`src/rtl/rr_mux_arbiter.sv`:
```
// Round-robin arbiter driving the select of an N:1 mux (N = 2**m), registered outputs.
// Optional grant timeout compiled in with `define MUX_ARB_TIMEOUT_EN (HOLD_MAX cycles).
module rr_mux_arbiter #(
    parameter int m        = 3,
    parameter int HOLD_MAX = 8
) (
    input  logic              clk,
    input  logic              rst_n,
    input  logic [2**m-1:0]   req,
    output logic [m-1:0]      select,
    output logic [2**m-1:0]   gnt,
    output logic              busy
);

    localparam int N = 2**m;

    typedef enum logic {IDLE, GRANT} state_t;

    state_t         state, state_n;
    logic [m-1:0]   ptr, ptr_n;
    logic [m-1:0]   select_n;
    logic [N-1:0]   gnt_n;
    logic           busy_n;

    logic [m-1:0]   win;
    logic           found;
    logic           timeout;

    if (HOLD_MAX < 1 || HOLD_MAX > 255) begin : g_hold_range
        $error("rr_mux_arbiter: HOLD_MAX must be in 1..255");
    end

`ifdef MUX_ARB_TIMEOUT_EN
    logic [7:0] hold_cnt, hold_cnt_n;
    assign timeout = (hold_cnt == 8'(HOLD_MAX));
`else
    assign timeout = 1'b0;
`endif

    // First requester at or after ptr, wrapping through N-1 back to 0.
    always_comb begin
        found = 1'b0;
        win   = '0;
        for (int unsigned k = 0; k < N; k++) begin
            logic [m-1:0] idx;
            idx = ptr + m'(k);
            if (!found && req[idx]) begin
                found = 1'b1;
                win   = idx;
            end
        end
    end

    always_comb begin
        state_n  = state;
        ptr_n    = ptr;
        select_n = select;
        gnt_n    = gnt;
        busy_n   = busy;
`ifdef MUX_ARB_TIMEOUT_EN
        hold_cnt_n = hold_cnt;
`endif
        case (state)
            IDLE: begin
                if (found) begin
                    state_n      = GRANT;
                    select_n     = win;
                    gnt_n        = '0;
                    gnt_n[win]   = 1'b1;
                    busy_n       = 1'b1;
`ifdef MUX_ARB_TIMEOUT_EN
                    hold_cnt_n   = 8'd1;
`endif
                end
            end
            GRANT: begin
                // Request drop and timeout collapse into the same single release.
                if (!req[select] || timeout) begin
                    state_n = IDLE;
                    gnt_n   = '0;
                    busy_n  = 1'b0;
                    ptr_n   = select + 1'b1;
`ifdef MUX_ARB_TIMEOUT_EN
                    hold_cnt_n = '0;
`endif
                end else begin
`ifdef MUX_ARB_TIMEOUT_EN
                    hold_cnt_n = hold_cnt + 8'd1;
`endif
                end
            end
            default: state_n = IDLE;
        endcase
    end

    always_ff @(posedge clk or negedge rst_n) begin
        if (!rst_n) begin
            state  <= IDLE;
            ptr    <= '0;
            select <= '0;
            gnt    <= '0;
            busy   <= 1'b0;
        end else begin
            state  <= state_n;
            ptr    <= ptr_n;
            select <= select_n;
            gnt    <= gnt_n;
            busy   <= busy_n;
        end
    end

`ifdef MUX_ARB_TIMEOUT_EN
    always_ff @(posedge clk or negedge rst_n) begin
        if (!rst_n) hold_cnt <= '0;
        else        hold_cnt <= hold_cnt_n;
    end
`endif

endmodule

```
`config.mk`:
```
export PLATFORM = ihp-sg13g2
export DESIGN_NAME = rr_mux_arbiter
export DESIGN_NICKNAME = d
export VERILOG_FILES = /design/src/rtl/rr_mux_arbiter.sv
export SDC_FILE = /design/constraint.sdc
export NUM_CORES = 1
export LEC_CHECK = 0
export BUFFER_PORTS_ARGS = -buffer_cell sg13g2_buf_2
export CAP_MARGIN = 20
export CORE_MARGIN = 20
export CORE_UTILIZATION = 60
export DETAILED_ROUTE_END_ITERATION = 12
export PLACE_DENSITY = 0.9
export RECOVER_POWER = 50
export SLEW_MARGIN = 0
export SYNTH_ARGS = -nofsm -noshare
export SYNTH_HDL_FRONTEND = slang
export SYNTH_SLANG_ARGS = --single-unit
```
`constraint.sdc`:
```
create_clock -name clk -period 2.35 [get_ports clk]
set_input_delay 0.3525 -clock clk [delete_from_list [all_inputs] [get_ports clk]]
set_output_delay 0.3525 -clock clk [all_outputs]
set_load 0.02 [all_outputs]
```
==> results of run 1 <==
## area by class of cell
class | count | area [sq um]
Sequential cell | 16 | 783.8
Multi-Input combinational cell | 172 | 1981
Clock buffer | 5 | 72.58
Fill cell | 259 | 1560
Inverter | 13 | 72.58
Timing Repair Buffer | 41 | 330.2
## per-stage QoR
step | instance area [sq um] | hold WS [ps] | setup WS (ps) | instances
floorplan | 3023 | 310.6 | 545.7 | 215
global placement | 3166 | 276.0 | 147.2 | 241
detailed placement | 3166 | 277.0 | 142.3 | 241
CTS | 3239 | 287.5 | 112.0 | 246
global route | 3241 | 310.0 | 63.11 | 247
finish | 3241 | 281.8 | 183.2 | 247
## final timing paths
check                            start         to  slack (ps)
worst min-delay path            gnt[7]     gnt[7]         280
min in group asynchronous        rst_n  select[1]         410
worst max register to register  ptr[1]  select[1]         180
max in group asynchronous        rst_n     ptr[0]        1680
worst max-delay path            ptr[1]  select[1]         180
worst min register to register  gnt[7]     gnt[7]         280
## critical path, cell delays in order (launching register included)
cell,delay (ps)
dfrbpq_1,270
buf_1,240
mux2_2,270
mux2_1,150
or3_1,140
a221oi_1,280
a22oi_1,220
nand4_1,110
nand4_1,130
buf_4,110
o21ai_1,110
## synth_stat cells, types with 2 or more instances
library cell | instances | area (sq um)
buf_1 | 7 | 50.80
nor2b_1 | 3 | 27.22
and4_1 | 2 | 29.03
nor3_1 | 5 | 45.36
inv_1 | 12 | 65.32
a21oi_1 | 15 | 136.1
nand4_1 | 7 | 76.20
nand3b_1 | 3 | 38.10
nand2b_1 | 8 | 72.58
or2_1 | 4 | 36.29
and2_1 | 6 | 54.43
and3_1 | 4 | 50.80
mux2_1 | 14 | 254.0
mux2_2 | 3 | 59.88
nor2_1 | 11 | 79.83
buf_2 | 3 | 27.22
buf_8 | 2 | 47.17
nor4_1 | 4 | 43.55
nand3_1 | 9 | 81.65
o21ai_1 | 20 | 181.4
a221oi_1 | 4 | 58.06
a21o_1 | 9 | 114.3
nand2_1 | 23 | 166.9
mux4_1 | 6 | 228.6
dfrbpq_1 | 16 | 783.8
a22oi_1 | 6 | 65.09
xnor2_1 | 3 | 43.55
## cells by family after synthesis
group / Yosys count
AND/OR/NAND/NOR: 92
XOR/XNOR: 3
buffers and inverters: 27
multiplexers: 23
AO/OA/AOI/OAI: 54
flip-flops: 16
## cells in the final DEF, fill, tap and decap left out, drive strengths merged
cell type,Yosys,routed
o21ai,20,20
and3,4,4
a22oi,6,6
or4,1,1
or2,4,4
nor4,4,4
nor2,12,12
a221oi,4,4
and2,6,6
inv,13,13
nand3b,3,3
buf,14,46
mux2,17,17
nand4,7,7
dfrbpq,16,16
nand3,9,9
nor3,5,5
a21o,9,9
a21oi,15,15
nand2b,8,8
mux4,6,6
nand2,23,23
nor2b,3,3
or3,1,1
xnor2,3,3
and4,2,2
## state kept, by name, indices dropped and copies added, names as in the netlist
register	cells
busy	1
gnt	8
ptr	3
select	3
state	1
## power groups by stage
| stage | Combinational [mW] | Clock, mW | Sequential, mW |
|---|---|---|---|
| after global routing | 1.38 | 0.148 | 0.606 |
| after detailed placement | 1.21 | 0 | 0.597 |
| after floorplan | 1.01 | 0 | 0.589 |
| after global placement | 1.19 | 0 | 0.595 |
| after CTS | 1.22 | 0.137 | 0.594 |
| final | 1.26 | 0.135 | 0.592 |
## layer usage
layer / global-route usage, % / vias to the layer above
Metal4: 0.7075 / 0
Metal1: - / 863
Metal2: 19.54 / 782
Metal5: 0 / -
Metal3: 9.667 / 61
## timing repair
action | CTS | global route
resized for setup | 0 | 0
endpoints found under the setup margin | 0 | 5
setup buffers | 0 | 1
==> flow_metrics.py, run 1 <==
metrics = {
    "synth": {
        "yosysSeqAreaShare_pct": 25.93,
        "synth_cells": 215,
        "ys_types": 33,
        "syn_area_per_cell_sq_um": 14.06,
        "synthMuxAreaShare_pct": 17.95,
        "synth-simple-area-share_pct": 27.79,
        "synth_xor_area_share_pct": 1.441,
        "syn_nets": 225,
        "synth_compound_area_share_pct": 18.36,
        "ys_warn_count": 1,
        "synth_area_sq_um": 3023,
        "synth_comb_area_leader": "simple AND/OR/NAND/NOR gates",
        "ys.flop_type": "dfrbpq_1",
        "synth-seq-cells": 16,
    },
    "cells_and_area": {
        "syn2layout_area_growth_pct": 7.203,
        "post-route-util_pct": 67.50,
        "final_layout_size_suffix_gt1_share_pct": 10.12,
        "nNetsFinal": 259,
        "num_antenna_cells": 0,
    },
    "place": {
        "portBuffers": 21,
        "hpwl_um": 4771,
        "gp_congestion": 0.4940,
    },
    "setup_path": {
        "reg2reg_depth": 10,
        "worstSetupPathType": "reg2reg",
        "end_kind": "register",
        "cp-start-kind": "register",
        "crit_fanout": 8,
        "cp.arrival_ps": 2210,
        "cp.required_ps": 2390,
    },
    "global_routing": {
        "antenna_found_initial": 0,
        "grt_pass1_vias": 1635,
        "grt_max_degree": 9,
        "grt_usage_pct": 7.118,
        "overflow": 0,
        "grt_pass1_wl_um": 10030,
    },
    "timing": {
        "layout_min_cycle_time_ps": 2167,
        "final.period_utilization_pct": 92.21,
        "finalHoldViolCount": 0,
        "setup_viol": 0,
        "drv_fanout": 0,
        "fin_skew_ps": 3.025,
        "max_freq_ghz": 0.4615,
        "setup_tns_ps": 0,
        "drv_slew": 0,
        "worst_slew_pin_slew_ps": 322.2,
        "slew_headroom_pct": 87.15,
        "rsz0062_at_grt": "no",
    },
    "floorplan": {
        "start_util_pct": 62.96,
        "boundaryPins": 22,
        "tap_cells": 0,
        "chipHeight_um": 111.0,
        "core_sq_um": 4801,
        "die_w_um": 111.0,
        "rows": 18,
        "dieArea_sq_um": 12320,
    },
    "clock_network": {
        "cts_buffers": 5,
        "cts_hold_buf": 0,
        "cts.sinks": 16,
        "clkLatencyLatePin_ps": 180,
        "clkTransAtPathRegs_ps": 40,
        "cts_tree": "done",
        "htreeDepth": 2,
        "clock_path_buffers": 2,
        "cts_root_buf": "buf_4",
    },
    "route": {
        "vias": 1706,
        "wirelength_um": 6070,
        "vias_per_cell": 6.907,
        "drtAntennaViolNets": 0,
        "drt_iter0_markers": 165,
        "drt-metal2-wl_um": 3197,
        "first_pass_iters": 4,
        "top_layer": "Metal4",
        "drc_errors": 0,
        "wl_metal4_um": 378,
        "wl_per_cell_um": 24.57,
        "wl_metal3_um": 2495,
    },
    "worst_hold_path": {
        "hp-class": "reg2reg",
        "hold_depth": 2,
    },
    "run_status": {
        "status": "complete, no violations",
    },
    "power_and_ir_drop": {
        "total_leakage_power_nw": 111.2,
        "combPwrFrac_pct": 63.4,
        "p_seq_share_pct": 29.8,
        "irDropWorstVdd_uv": 6420,
        "clock_power_share_pct": 6.8,
        "p_per_area_nw_per_um2": 612.5,
        "internal-power_mw": 1.157,
        "power_mw": 1.985,
        "netSwitchingFraction_pct": 41.70,
        "p_sw_mw": 0.8277,
    },
    "run": {
        "drv_cap": 0,
    },
}
Power figures use the tool's default switching activity.
==> run 2, diff against run 1 <==
CORE_UTILIZATION = 62   (was 60)
PLACE_DENSITY = 0.92   (was 0.9)
REMOVE_ABC_BUFFERS = 1   (was unset)
clock period = 2.65 ns   (was 2.35 ns; I/O delays follow)
==> run 2 against run 1 <==
Against the previous run: total power down 10%; flip-flop and latch count unchanged; critical path depth is the same.
==> flow_metrics.py, run 2 (synthesized netlist as in run 1, its figures left out) <==
metrics = {
    "setup_path": {
        "cp-start-kind": "register",
        "cp-startpoint": "ptr[1]",
        "crit-reg2reg-capture": "select[1]",
        "cp.arrival_ps": 2340,
        "rrSetupSlack_ps": 350,
        "crit_end": "select[1]",
        "cp.required_ps": 2680,
        "reg2reg_depth": 10,
        "worstSetupPathType": "reg2reg",
        "end_kind": "register",
        "r2r-start": "ptr[1]",
        "crit_fanout": 8,
    },
    "global_routing": {
        "grt_pass1_vias": 1724,
        "grt_max_degree": 9,
        "antenna_found_initial": 0,
        "grt_usage_pct": 7.712,
        "grt_pass1_wl_um": 10830,
        "overflow": 0,
    },
    "timing": {
        "drv_fanout": 0,
        "finalHoldViolCount": 0,
        "slew_headroom_pct": 86.42,
        "max_freq_ghz": 0.4343,
        "rsz0062_at_grt": "no",
        "setup_tns_ps": 0,
        "worst_slew_pin_slew_ps": 340.6,
        "final.period_utilization_pct": 86.89,
        "setup_viol": 0,
        "fin_skew_ps": 6.471,
        "layout_min_cycle_time_ps": 2303,
        "drv_slew": 0,
    },
    "place": {
        "hpwl_um": 5071,
        "portBuffers": 21,
        "place_area_sq_um": 3175,
        "gp_congestion": 0.5321,
    },
    "route": {
        "vias_per_cell": 7.182,
        "wirelength_um": 6598,
        "drtAntennaViolNets": 0,
        "first_pass_iters": 4,
        "wl_per_cell_um": 26.71,
        "drt_iter0_markers": 175,
        "drc_errors": 0,
        "vias": 1774,
    },
    "floorplan": {
        "die_w_um": 109.8,
        "tap_cells": 0,
        "dieArea_sq_um": 12060,
        "core_sq_um": 4473,
        "boundaryPins": 22,
        "rows": 17,
        "start_util_pct": 67.59,
        "chipHeight_um": 109.8,
    },
    "cells_and_area": {
        "layout_commonest_cell": "buf_1",
        "nNetsFinal": 259,
        "syn2layout_area_growth_pct": 7.023,
        "final_layout_size_suffix_gt1_share_pct": 10.12,
        "num_antenna_cells": 0,
        "fillers": 226,
        "layout_common_cells": "buf_1, nand2_1, o21ai_1, dfrbpq_1",
        "largest_register": "gnt",
        "largest_reg_flops": 8,
        "largestRegisters": "gnt (8), ptr (3), select (3)",
        "fin_area_sq_um": 3235,
    },
    "worst_hold_path": {
        "hp-class": "reg2reg",
    },
    "clock_network": {
        "clkLatencyLatePin_ps": 180,
        "clock_path_buffers": 2,
        "cts_resized": 0,
        "cts_buffers": 5,
        "cts.sinks": 16,
        "cts_root_buf": "buf_4",
        "cts_tree": "done",
        "cts_hold_buf": 0,
        "cts_setup_buffers": 0,
        "htreeDepth": 2,
        "clkTransAtPathRegs_ps": 40,
    },
    "power_and_ir_drop": {
        "total_leakage_power_nw": 92.81,
        "p_per_area_nw_per_um2": 549.3,
        "irDropWorstVdd_uv": 3448,
    },
    "run_status": {
        "status": "complete, no violations",
    },
    "run": {
        "drv_cap": 0,
    },
}
-- run 2: report_power, final --
part           total, mW  switching (mW)  internal, mW
sequential         0.525          0.0694         0.455
clock              0.123          0.0542        0.0690
combinational       1.13           0.643         0.487
-- run 2: worst min path at each step --
stage,slack (ps),startpoint,endpoint,cells past startpoint
4_1_cts,280,gnt[0],gnt[0],2
2_1_floorplan,310,state,state,1
3_5_place_dp,280,gnt[1],gnt[1],2
3_3_place_gp,270,gnt[5],gnt[5],2
6_report,280,gnt[7],gnt[7],2
5_1_grt,300,gnt[7],gnt[7],2
-- run 2: stage by stage --
step                std cells  utilization [%]  power (mW)  setup slack (ps)  hold WS (ps)
detailed placement        242            70.99       1.624             443.4         275.0
global route              247            72.33       1.893             162.1         295.4
floorplan                 201                -       1.338             707.3         310.6
finish                    247            72.33       1.777             347.4         283.2
global placement          242            70.99       1.593             472.4         271.1
CTS                       247            72.62       1.762             395.2         284.3
-- run 2: routing by layer --
layer	global-route usage, %	routed length, um	part of all wire, %	vias up
Metal3	10.96	2780	42	109
Metal5	0	0	0	-
Metal1	-	-	-	862
Metal4	0.2370	563	8.5	0
Metal2	21.01	3255	49	803
-- run 2: area by class of cell --
class                   instances  area [sq um]  share of cell area [%]
multi-input cells             172          1981                   61.24
flip-flops and latches         16         783.8                   24.23
repair buffers                 41         324.8                   10.04
clock buffers                   5         72.58                   2.243
inverters                      13         72.58                   2.243
-- run 2: critical path: stages (launching register included) --
cell and delay, ps:
dfrbpq_1 250, buf_1 180, buf_1 120, nor2_1 160
xnor2_1 240, mux2_1 230, nor4_1 220, a22oi_1 200
nand3_1 110, nand4_1 290, o21ai_1 160
==> run 3, diff against run 2 <==
PLACE_DENSITY = unset   (was 0.92)
PLACE_DENSITY_LB_ADDON = 0.15   (was unset)
==> run 3 against run 2 <==
Against the previous run: non-clock buffer count is 1 lower; critical path type unchanged; first-iteration DRC count is 9.1% higher; highest routed layer unchanged; hold slack worse by 1.3 ps; sequential share of layout area is 0.068 points higher.
==> flow_metrics.py, run 3 (synthesized netlist as in run 1, its figures left out) <==
metrics = {
    "cells_and_area": {
        "fillers": 217,
        "largest_register": "gnt",
        "seqCellArea_sq_um": 783.8,
        "final_layout_size_suffix_gt1_share_pct": 9.756,
        "multi_input_area_sq_um": 1981,
        "num_antenna_cells": 0,
        "nNetsFinal": 258,
        "syn2layout_area_growth_pct": 6.723,
        "largestRegisters": "gnt (8), ptr (3), select (3)",
        "layout_common_cells": "buf_1, nand2_1, o21ai_1, dfrbpq_1, a21oi_1",
        "largest_reg_flops": 8,
        "layout_commonest_cell": "buf_1",
    },
    "setup_path": {
        "cp.arrival_ps": 2330,
        "cp-start-kind": "register",
        "rrSetupSlack_ps": 380,
        "cp.required_ps": 2710,
        "end_kind": "register",
        "crit-reg2reg-capture": "gnt[4]",
        "crit_fanout": 7,
        "crit_end": "gnt[4]",
        "cp-startpoint": "ptr[1]",
        "reg2reg_depth": 9,
        "r2r-start": "ptr[1]",
        "worstSetupPathType": "reg2reg",
    },
    "timing": {
        "layout_min_cycle_time_ps": 2270,
        "finalHoldWorstSlack_ps": 281.9,
        "max_freq_ghz": 0.4406,
        "fin_skew_ps": 1.435,
        "final.period_utilization_pct": 85.65,
        "finalHoldViolCount": 0,
        "worst_slew_pin_slew_ps": 342.2,
        "rsz0062_at_grt": "no",
        "setup_viol": 0,
        "drv_fanout": 0,
        "slew_headroom_pct": 86.35,
        "setup_tns_ps": 0,
        "drv_slew": 0,
    },
    "clock_network": {
        "cts_hold_buf": 0,
        "clock_path_buffers": 2,
        "cts_setup_buffers": 0,
        "clkTransAtPathRegs_ps": 40,
        "cts_buffers": 5,
        "cts.sinks": 16,
        "clkLatencyLatePin_ps": 180,
        "cts_root_buf": "buf_4",
        "cts_resized": 0,
        "cts_tree": "done",
        "htreeDepth": 2,
    },
    "run_status": {
        "status": "complete, no violations",
    },
    "route": {
        "drtAntennaViolNets": 0,
        "drt_iter0_markers": 191,
        "vias": 1803,
        "drc_errors": 0,
        "wl_metal3_um": 2711,
        "drt-metal2-wl_um": 3030,
        "wirelength_um": 6479,
        "wl_metal4_um": 738,
        "first_pass_iters": 4,
        "vias_per_cell": 7.329,
        "wl_per_cell_um": 26.34,
    },
    "worst_hold_path": {
        "hold_depth": 2,
        "hp-class": "reg2reg",
    },
    "power_and_ir_drop": {
        "total_leakage_power_nw": 96.18,
        "p_per_area_nw_per_um2": 545.4,
        "internal-power_mw": 1.008,
        "p_sw_mw": 0.7517,
        "irDropWorstVdd_uv": 6969,
        "clock_power_share_pct": 6.8,
        "p_seq_share_pct": 29.5,
        "combPwrFrac_pct": 63.7,
        "netSwitchingFraction_pct": 42.72,
    },
    "floorplan": {
        "start_util_pct": 67.59,
        "boundaryPins": 22,
        "core_sq_um": 4473,
        "rows": 17,
        "tap_cells": 0,
        "die_w_um": 109.8,
        "dieArea_sq_um": 12060,
        "chipHeight_um": 109.8,
    },
    "place": {
        "portBuffers": 21,
        "gp_congestion": 0.5081,
        "hpwl_um": 5326,
    },
    "global_routing": {
        "grt_pass1_wl_um": 10440,
        "overflow": 0,
        "antenna_found_initial": 0,
        "grt_usage_pct": 7.483,
        "grt_max_degree": 9,
        "grt_pass1_vias": 1664,
    },
    "run": {
        "drv_cap": 0,
    },
}
## run 3: stage by stage
stage | area [sq um] | power, mW | worst slack, ps | utilization [%] | instances
after floorplan | 2838 | 1.338 | 707.3 | - | 201
after global placement | 3166 | 1.578 | 414.4 | 70.79 | 241
after detailed placement | 3166 | 1.623 | 344.0 | 70.79 | 241
after CTS | 3239 | 1.745 | 407.4 | 72.41 | 246
after global routing | 3226 | 1.872 | 179.4 | 72.13 | 246
final | 3226 | 1.759 | 380.2 | 72.13 | 246
## run 3: power groups by stage
stage | logic [mW] | clock network, mW | registers, mW
detailed placement | 1.10 | 0 | 0.522
floorplan | 0.742 | 0 | 0.596
finish | 1.12 | 0.120 | 0.519
CTS | 1.10 | 0.123 | 0.519
global route | 1.21 | 0.129 | 0.528
global placement | 1.06 | 0 | 0.519
## run 3: layout make-up
type                            instances  share of cell area, %
Timing Repair Buffer                   40                  9.786
Sequential cell                        16                  24.30
Multi-Input combinational cell        172                  61.42
Clock buffer                            5                  2.250
Inverter                               13                  2.250
## run 3: critical path: stages, from the launching register on
cell	delay [ps]
dfrbpq_1	270
buf_1	230
mux2_2	250
mux2_1	150
or3_1	140
a221oi_1	300
a22oi_1	250
nand4_1	120
nand4_1	270
a21o_1	170
## run 3: worst min-delay path by stage
stage                 from     end  slack, ps
global placement    gnt[1]  gnt[1]        270
finish              gnt[7]  gnt[7]        280
global route        gnt[7]  gnt[7]        300
detailed placement  gnt[1]  gnt[1]        280
floorplan            state   state        310
CTS                 gnt[1]  gnt[1]        290
## run 3: layer usage
metal / share of wire [%] / global-route usage (%) / vias up
Metal5: 0 / 0 / -
Metal4: 11 / 0 / 0
Metal1: - / - / 861
Metal3: 42 / 10.52 / 139
Metal2: 47 / 20.77 / 803
